File: src/rtl/rv32_pkg.sv
// Shared RV32 write-back types: load encodings, load tracking entry, load formatting helpers.
package rv32_pkg;

  localparam int XLEN = 32;

  typedef enum logic [2:0] {
    LB  = 3'b000,
    LH  = 3'b001,
    LW  = 3'b010,
    LBU = 3'b100,
    LHU = 3'b101
  } ld_funct3_e;

  typedef struct packed {
    logic [4:0] rd;
    logic [2:0] funct3;
    logic [1:0] off;
  } ld_entry_t;

  // Misaligned halfwords fall back to the even half; unknown funct3 passes the raw word.
  function automatic logic [XLEN-1:0] ld_format(input ld_entry_t e, input logic [XLEN-1:0] w);
    logic [7:0]  b;
    logic [15:0] h;
    b = w[{e.off, 3'b000} +: 8];
    h = w[{e.off[1], 4'b0000} +: 16];
    case (e.funct3)
      LB:      return {{(XLEN-8){b[7]}}, b};
      LBU:     return {{(XLEN-8){1'b0}}, b};
      LH:      return {{(XLEN-16){h[15]}}, h};
      LHU:     return {{(XLEN-16){1'b0}}, h};
      default: return w;
    endcase
  endfunction

  function automatic logic ld_fmt_err(input ld_entry_t e);
    case (e.funct3)
      LB, LBU:  return 1'b0;
      LH, LHU:  return e.off[0];
      LW:       return e.off != 2'b00;
      default:  return 1'b1;
    endcase
  endfunction

endpackage

File: src/rtl/wb_load_fifo.sv
// Circular buffer of outstanding loads; push/pop take effect at the clock edge, head is combinational.
// Caller gates push on !full and pop on !empty; per-slot valid/rd feed the hazard scoreboard.
module wb_load_fifo
  import rv32_pkg::*;
#(
  parameter int DEPTH = 4
) (
  input  logic               i_clk,
  input  logic               i_rst_n,
  input  logic               i_push,
  input  ld_entry_t          i_push_dat,
  input  logic               i_pop,
  output ld_entry_t          o_head,
  output logic               o_full,
  output logic               o_empty,
  output logic [DEPTH-1:0]   o_ent_vld,
  output logic [DEPTH*5-1:0] o_ent_rd
);

  localparam int AW = $clog2(DEPTH);

  ld_entry_t        r_mem [DEPTH];
  logic [AW:0]      r_wptr;
  logic [AW:0]      r_rptr;
  logic [DEPTH-1:0] r_vld;

  assign o_empty   = (r_wptr == r_rptr);
  assign o_full    = (r_wptr[AW] != r_rptr[AW]) && (r_wptr[AW-1:0] == r_rptr[AW-1:0]);
  assign o_head    = r_mem[r_rptr[AW-1:0]];
  assign o_ent_vld = r_vld;

  for (genvar g = 0; g < DEPTH; g++) begin : g_rd
    assign o_ent_rd[g*5 +: 5] = r_mem[g].rd;
  end

  always_ff @(posedge i_clk) begin
    if (i_push) r_mem[r_wptr[AW-1:0]] <= i_push_dat;
  end

  // Push and pop never touch the same slot: push is blocked when full, pop when empty.
  always_ff @(posedge i_clk or negedge i_rst_n) begin
    if (!i_rst_n) begin
      r_wptr <= '0;
      r_rptr <= '0;
      r_vld  <= '0;
    end else begin
      if (i_push) begin
        r_wptr                <= r_wptr + 1'b1;
        r_vld[r_wptr[AW-1:0]] <= 1'b1;
      end
      if (i_pop) begin
        r_rptr                <= r_rptr + 1'b1;
        r_vld[r_rptr[AW-1:0]] <= 1'b0;
      end
    end
  end

endmodule

File: src/rtl/regfile_writeback.sv
// Register-file write driver: one registered write per cycle, 1-cycle latency; load responses beat ALU.
// ALU is held off on a load response or a pending load to the same rd; loads stall on a full tracker.
module regfile_writeback
  import rv32_pkg::*;
#(
  parameter int LD_DEPTH = 4
) (
  input  logic            i_clk,
  input  logic            i_rst_n,
  input  logic            i_alu_valid,
  input  logic [4:0]      i_alu_rd,
  input  logic [XLEN-1:0] i_alu_data,
  output logic            o_alu_ready,
  input  logic            i_ld_issue,
  input  logic [4:0]      i_ld_rd,
  input  logic [2:0]      i_ld_funct3,
  input  logic [1:0]      i_ld_off,
  output logic            o_ld_ready,
  input  logic            i_ld_resp,
  input  logic [XLEN-1:0] i_ld_rdata,
  input  logic [4:0]      i_q_rs1,
  input  logic [4:0]      i_q_rs2,
  output logic            o_busy_rs1,
  output logic            o_busy_rs2,
  output logic [4:0]      o_waddr,
  output logic [XLEN-1:0] o_wdata,
  output logic            o_write,
  output logic            o_err
);

  ld_entry_t               w_head;
  ld_entry_t               w_push_dat;
  logic                    w_full;
  logic                    w_empty;
  logic [LD_DEPTH-1:0]     w_ent_vld;
  logic [LD_DEPTH*5-1:0]   w_ent_rd;
  logic                    w_push;
  logic                    w_pop;
  logic                    w_alu_acc;
  logic                    w_busy_alu;

  logic                    r_write;
  logic [4:0]              r_waddr;
  logic [XLEN-1:0]         r_wdata;
  logic                    r_err;

  // An entry being popped this cycle still reads busy, which keeps WAW order with the load write.
  function automatic logic rd_busy(input logic [4:0] r, input logic [LD_DEPTH-1:0] vld,
                                   input logic [LD_DEPTH*5-1:0] rds);
    logic hit;
    hit = 1'b0;
    for (int i = 0; i < LD_DEPTH; i++) begin
      if (vld[i] && (rds[i*5 +: 5] == r)) hit = 1'b1;
    end
    return hit && (r != 5'd0);
  endfunction

  assign w_push_dat = '{rd: i_ld_rd, funct3: i_ld_funct3, off: i_ld_off};
  assign w_push     = i_ld_issue && !w_full;
  assign w_pop      = i_ld_resp && !w_empty;
  assign w_busy_alu = rd_busy(i_alu_rd, w_ent_vld, w_ent_rd);
  assign o_alu_ready = i_alu_valid ? (!i_ld_resp && !w_busy_alu) : 1'b1;
  assign w_alu_acc  = i_alu_valid && o_alu_ready;
  assign o_ld_ready = !w_full;
  assign o_busy_rs1 = rd_busy(i_q_rs1, w_ent_vld, w_ent_rd);
  assign o_busy_rs2 = rd_busy(i_q_rs2, w_ent_vld, w_ent_rd);

  wb_load_fifo #(.DEPTH(LD_DEPTH)) u_fifo (
    .i_clk      (i_clk),
    .i_rst_n    (i_rst_n),
    .i_push     (w_push),
    .i_push_dat (w_push_dat),
    .i_pop      (w_pop),
    .o_head     (w_head),
    .o_full     (w_full),
    .o_empty    (w_empty),
    .o_ent_vld  (w_ent_vld),
    .o_ent_rd   (w_ent_rd)
  );

  always_ff @(posedge i_clk or negedge i_rst_n) begin
    if (!i_rst_n) begin
      r_write <= 1'b0;
      r_waddr <= 5'd0;
      r_wdata <= '0;
      r_err   <= 1'b0;
    end else begin
      if (w_pop) begin
        r_write <= (w_head.rd != 5'd0);
        r_waddr <= w_head.rd;
        r_wdata <= ld_format(w_head, i_ld_rdata);
      end else if (w_alu_acc) begin
        r_write <= (i_alu_rd != 5'd0);
        r_waddr <= i_alu_rd;
        r_wdata <= i_alu_data;
      end else begin
        r_write <= 1'b0;
      end
      if ((i_ld_issue && w_full) || (i_ld_resp && w_empty) || (w_pop && ld_fmt_err(w_head)))
        r_err <= 1'b1;
    end
  end

  assign o_write = r_write;
  assign o_waddr = r_waddr;
  assign o_wdata = r_wdata;
  assign o_err   = r_err;

endmodule

File: config.mk
export PLATFORM = asap7
export DESIGN_NAME = regfile_writeback
export DESIGN_NICKNAME = d
export VERILOG_FILES = /design/src/rtl/rv32_pkg.sv /design/src/rtl/wb_load_fifo.sv /design/src/rtl/regfile_writeback.sv
export SDC_FILE = /design/constraint.sdc
export NUM_CORES = 1
export LEC_CHECK = 0
export ABC_AREA = 1
export BUFFER_PORTS_ARGS = -buffer_cell BUFx2_ASAP7_75t_R
export CORE_AREA = 0.5 0.5 21 21.2
export CORNER = BC
export DETAILED_ROUTE_END_ITERATION = 16
export DIE_AREA = 0 0 21.5 21.7
export MAX_ROUTING_LAYER = M5
export SLEW_MARGIN = 20
export SYNTH_ARGS = -nofsm -noshare
export SYNTH_HDL_FRONTEND = slang
export SYNTH_SLANG_ARGS = --single-unit
File: constraint.sdc
# times in ps, capacitances in fF
create_clock -name i_clk -period 585 [get_ports i_clk]
set_input_delay 0 -clock i_clk [delete_from_list [all_inputs] [get_ports i_clk]]
set_output_delay 0 -clock i_clk [all_outputs]
set_load 1 [all_outputs]
==> metrics.txt, run 1 <==
final design area excluding fillers 134 sq um; Port Buf Inserts ~140; die footprint between 400 and 500 sq um; io pins between 100 and 150; warning count from the yosys run 1; # setup viols final 0; Die Width between 20 and 25 um; family with the most delay on the worst path simple AND/OR/NAND/NOR gates; Worst Setup Slack post-DPL around 190 ps; Crit path buffers/inverters 5; cell area after placement 116 sq um; Initial Utilization 24.7%; Cell Chain, Critical Path XOR2x2 > NOR2x1 > NAND2x1 > NAND2x2 > INVx1 > BUFx3 > NOR2x1 > BUFx2 > AO21x1 > BUFx2 > OAI21x1 > BUFx2; Pleak ~70 nW; endpoint arrival time on the critical path around 470 ps; post-layout instance count excluding filler cells roughly 1400; core occupancy in the finished layout 32.1%; number of H-tree levels 3; cell type with the highest occurrence count on the critical path BUFx2; final clock period utilization by the worst path 72.9%; worst slew margin relative to its limit between 20% and 30%; Clock transition at path regs around 25 ps; final-report hold violation count 0; routability congestion estimate between 0.6 and 0.7; critical path endpoint category flip-flop; synthesized instance count 838; worst setup path category flip-flop to flip-flop; highest attainable clock frequency ~2300 MHz; run status finished clean; count of filler cells inserted in the layout a little over 2000; number of buffers on the longest clock path 2; number of global-route vias before repair about 8000; ANT cells 0; Detailed Place HPWL ~2.1 mm; Synth Area per Inst between 0.1 and 0.15 sq um; final worst path period need 427 ps; longest individual stage delay on the worst path slightly below 90 ps; Pwr per Cell Area roughly 17000 nW/um^2; wire length of the first global-routing pass between 4 and 5 mm; PostCTS Resize Cnt 0; worst hold margin 1.70 ps; final sum of negative setup slack 0 ps; PnR Total Power ~2.3 mW; total length of routed wires around 2.8 mm; largest driver fanout on the critical path 32; number of cell rows 76; Vert. Die Dim 21.7 um; number of buffers created by CTS 9; Worst-Margin Slew 229 ps; routed length per placed instance about 2.1 um; maximum number of pins on one net before global-route repair 53; maximum ir drop on the vdd rail 4510 uV; Hold Crit Class input port to flip-flop; count of unique library cells instantiated by Yosys 34; clock root buffer BUFx4; Placeable Area about 420 sq um; antenna violation net count after detailed routing 0; slowest stage cell on the critical path DFFASRHQNx1; number of design-rule violations left by the first detailed-router iteration ~130; max-cap violation count 0; # placed instances 1121; Seq/Total Area, Yosys ~29%; TritonCTS clock tree built; Post-Syn Area ~100 sq um; worst path required time approximately 620 ps; nature of the critical path startpoint flip-flop; gr usage total under 10%; Final Max Tran Viols 0; Clk Latency, worst-skew pair ~53 ps; synthesized flop and latch total 89; remaining global-route overflow 0; Layout area overhead 29.8%; remaining design rule violation count 0; DRT Pass-1 Iters 4; total clock sinks 89; worst clock skew around 5 ps; via count just under 9000; share of cells above drive strength 1 between 30% and 40%; per-cell via count in the routed design 6.49; post-layout worst setup margin around 160 ps; nets 1298; RSZ-0062 raised after global routing no
## registers in the layout (all words and copies together), names as in the netlist
register	count
u_fifo.r_rptr	3
o_waddr	5
u_fifo.r_mem	40
o_write	1
o_err	1
u_fifo.r_wptr	3
u_fifo.o_ent_vld	4
o_wdata	32
## metal layers
layer / vias up / track usage (%) / routed length (um) / share of wire, %
M3: 520 / 14.2 / 1330 / 47
M5: 0 / 1.44 / 66 / 2.3
M7: - / - / 0 / 0
M1: 3461 / - / - / -
M6: 0 / - / 0 / 0
M4: 76 / 2.19 / 300 / 11
M2: 4779 / 17.9 / 1140 / 40
## cells in the mapped netlist (all sizes together)
cell,count,area share (%)
OAI21,84,9.5
DFFHQN,40,11
TIEHI,1,0.042
NAND2,50,4.5
OA22,7,0.99
OR5,6,0.68
AOI22,8,1.1
AND3,16,1.4
BUF,58,4.7
NOR2,121,11
XNOR2,8,1.2
AO21,126,11
AND5,5,0.56
OA211,3,0.34
NAND3,52,8.3
NOR3,7,1.1
OA21,6,0.59
XOR2,16,2.5
AOI21,26,2.9
DFFASRHQN,49,18
OR2,2,0.17
AO22,17,2.2
AND2,13,1.1
INV,111,4.8
OAI22,6,0.85
## worst paths after layout
| check | cells past startpoint | to | slack, ps | from |
|---|---|---|---|---|
| max | 12 | o_wdata[13] | 158 | u_fifo.r_rptr[1] |
| min | 7 | o_wdata[11] | 2 | i_ld_rdata[11] |
| max reg2reg | 12 | o_wdata[13] | 158 | u_fifo.r_rptr[1] |
| min reg2reg | 1 | o_waddr[3] | 39 | o_waddr[3] |
| max in group asynchronous | 4 | u_fifo.r_rptr[1] | 529 | i_rst_n |
| min in group asynchronous | 4 | o_wdata[16] | 10 | i_rst_n |
## final cells by class
class | count | area (sq um) | share of cell area [%]
multi-input cells | 579 | 63.4 | 47.2
flip-flops and latches | 89 | 30.2 | 22.5
repair buffers | 365 | 26.8 | 20.0
inverters | 111 | 4.96 | 3.69
well taps | 152 | 4.43 | 3.30
tie cells | 49 | 2.14 | 1.60
clock inverters | 7 | 1.43 | 1.06
clock buffers | 9 | 0.919 | 0.684
## cell usage in the layout, fill, tap and decap left out, types with 40 or more instances in the layout
cell and n:
AO21x1 126, BUFx2 360, DFFASRHQNx1 49, DFFHQNx1 40, INVx1 106, NAND2x1 45
NAND3x1 50, NOR2x1 113, OAI21x1 84, TIEHIx1 49
## worst min-delay path, stage by stage
cell and delay (ps):
BUFx2 13, NAND2x1 10, OAI21x1 6, NOR2x1 7
AO21x1 12, BUFx2 12, OAI21x1 6
## power breakdown
| part | internal, mW | leakage (nW) | switching (mW) |
|---|---|---|---|
| logic | 0.722 | 56.1 | 0.841 |
| clock network | 0.0503 | 1.43 | 0.102 |
| registers | 0.433 | 12.0 | 0.138 |
| total | 1.21 | 69.6 | 1.08 |
## what timing repair did
| item | CTS | global route |
|---|---|---|
| setup endpoints to repair | 0 | 0 |
| setup buffers | 0 | 0 |
| hold buffers | 223 | 1 |
| endpoints found under the hold margin | 128 | 1 |
## cell families (layout without fill, tap and decap cells)
group                  count (synthesis)  in the layout  synth area share, %
flip-flops                            89             89                 29.2
buffers and inverters                169            492                 9.54
AO/OA/AOI/OAI                        283            283                 29.1
other                                  1             49               0.0423
AND/OR/NAND/NOR                      272            272                 28.4
XOR/XNOR                              24             24                 3.72
(Power assumes the default switching activity.)
==> inputs of run 2 (changes only) <==
==> constraint.sdc (replaced) <==
# times in ps, capacitances in fF
create_clock -name i_clk -period 360 [get_ports i_clk]
set_input_delay 0 -clock i_clk [delete_from_list [all_inputs] [get_ports i_clk]]
set_output_delay 0 -clock i_clk [all_outputs]
set_load 1 [all_outputs]
==> run 2 against run 1 <==
Critical path depth up 1. Flip-flop and latch count unchanged. Clock power up 61%. Final cell count up 1.7%. Sequential share of layout area down 0.39 points. Clock-buffer cell count unchanged. Global-route usage up 0.096 points. Hold slack worse by 0.40 ps. Cell area up 1.8%. Register-to-register slack worse by 130 ps. Utilization up 0.57 points. Combinational power up 67%. Highest routed layer unchanged.
==> metrics.txt, run 2 (synthesis results as in run 1) <==
nets 1321; highest attainable clock frequency 3000 MHz; maximum number of pins on one net before global-route repair 83; number of cell rows 76; number of flip-flops in the largest register 40; Clk Latency, worst-skew pair ~52 ps; # setup viols final 0; worst clock skew between 4 and 5 ps; per-cell via count in the routed design ~6.5; PostCTS Resize Cnt 0; routed length per placed instance just over 2 um; remaining design rule violation count 0; Final Max Tran Viols 0; number of H-tree levels 3; routability congestion estimate 0.629; Pwr per Cell Area ~27000 nW/um^2; remaining global-route overflow 0; Hold Crit Class input port to async pin; final-report hold violation count 0; clock root buffer BUFx4; number of buffers created by CTS 9; share of cells above drive strength 1 ~40%; Worst-Margin Slew roughly 210 ps; final worst path period need about 330 ps; wire length of the first global-routing pass 4.41 mm; Port Buf Inserts ~140; worst slew margin relative to its limit 34.4%; sum of M3 wire segment lengths after detailed routing roughly 1.4 mm; Pleak between 70 and 80 nW; number of buffers on the longest clock path 2; via count about 9000; final clock period utilization by the worst path between 90% and 100%; total length of routed wires roughly 2.9 mm; maximum ir drop on the vdd rail ~7600 uV; largest driver fanout on the critical path 20; TritonCTS clock tree built; most common library cell in the layout ignoring fill and taps BUFx2; io pins between 100 and 150; DRT Pass-1 Iters 4; critical path endpoint category flip-flop; wire length on M2 around 1.1 mm; number of global-route vias before repair 8333; Detailed Place HPWL 2.11 mm; endpoint arrival time on the critical path 371 ps; cell area after placement 117 sq um; run status finished clean; M4 wire length 340 um; final sum of negative setup slack 0 ps; antenna violation net count after detailed routing 0; Placeable Area between 400 and 500 sq um; number of buffers inserted by post-CTS setup repair 0; worst path required time 398 ps; worst setup path category flip-flop to flip-flop; Initial Utilization 24.7%; max-cap violation count 0; Layout area overhead 32.1%; number of design-rule violations left by the first detailed-router iteration 91; Die Width between 20 and 25 um; ANT cells 0; Vert. Die Dim 21.7 um; die footprint ~470 sq um; nature of the critical path startpoint flip-flop; gr usage total 9.61%; highest-count cells in the layout ignoring fill and taps BUFx2 (366), AO21x1 (126), NOR2x1 (113), INVx1 (106), OAI21x1 (84); Clock transition at path regs around 23 ps; total clock sinks 89; RSZ-0062 raised after global routing no; final design area excluding fillers roughly 140 sq um
[run 2: area by class of cell]
| type | instances | area [sq um] |
|---|---|---|
| Tie cell | 49 | 2.14 |
| Multi-Input combinational cell | 579 | 63.4 |
| Clock inverter | 7 | 1.84 |
| Tap cell | 152 | 4.43 |
| Clock buffer | 9 | 0.919 |
| Sequential cell | 89 | 30.2 |
| Timing Repair Buffer | 388 | 28.8 |
| Inverter | 111 | 4.96 |
| Fill cell | 1958 | 282 |
[run 2: where the power goes]
| group | leakage [nW] | total, mW | switching [mW] | internal [mW] |
|---|---|---|---|---|
| logic | 57.9 | 2.61 | 1.41 | 1.20 |
| clock network | 1.38 | 0.245 | 0.165 | 0.0807 |
| registers | 12.0 | 0.904 | 0.201 | 0.703 |
| total | 71.3 | 3.76 | 1.77 | 1.98 |
[run 2: through the flow]
stage,setup slack (ps),util [%],std cells,power (mW),hold slack (ps)
4_1_cts,37.4,32.6,1383,3.74,0.208
5_1_grt,19.6,32.6,1384,3.89,0.487
6_report,27.0,32.6,1384,3.76,1.29
3_3_place_gp,64.6,28.0,1138,3.21,16.9
2_1_floorplan,96.6,-,886,2.91,-16.9
3_5_place_dp,63.5,28.0,1138,3.22,16.6
[run 2: worst paths after layout]
kind | slack, ps | depth (start not counted) | endpoint | from
max in group asynchronous | 299 | 4 | o_wdata[14] | i_rst_n
worst max register to register | 27 | 13 | o_wdata[25] | u_fifo.r_rptr[0]
worst min-delay path | 1 | 4 | o_wdata[12] | i_rst_n
worst min register to register | 41 | 1 | o_waddr[3] | o_waddr[3]
worst max-delay path | 27 | 13 | o_wdata[25] | u_fifo.r_rptr[0]
min in group i_clk | 2 | 5 | u_fifo.r_mem[0][0] | i_ld_off[0]
[run 2: what timing repair did]
item                                    CTS  global route
hold buffers                            229             1
endpoints found under the setup margin    0             0
hold endpoints to repair                130             8
[run 2: critical path, stage by stage, from the launching register on]
cell	delay, ps
DFFASRHQNx1	48
BUFx3	33
NOR2x2	31
NAND2x2	14
OAI21x1	13
NOR2x2	23
NAND2x2	22
OR2x2	25
AOI21x1	9
BUFx3	28
OAI21x1	12
BUFx2	17
OAI21x1	8
BUFx2	16
[run 2: layer usage]
metal	vias up	share of wire, %	track usage, %
M1	3506	-	-
M2	4836	39	18.0
M3	576	48	14.5
M4	61	12	2.31
M5	0	1.8	1.18
M6	0	0	-
M7	-	0	-
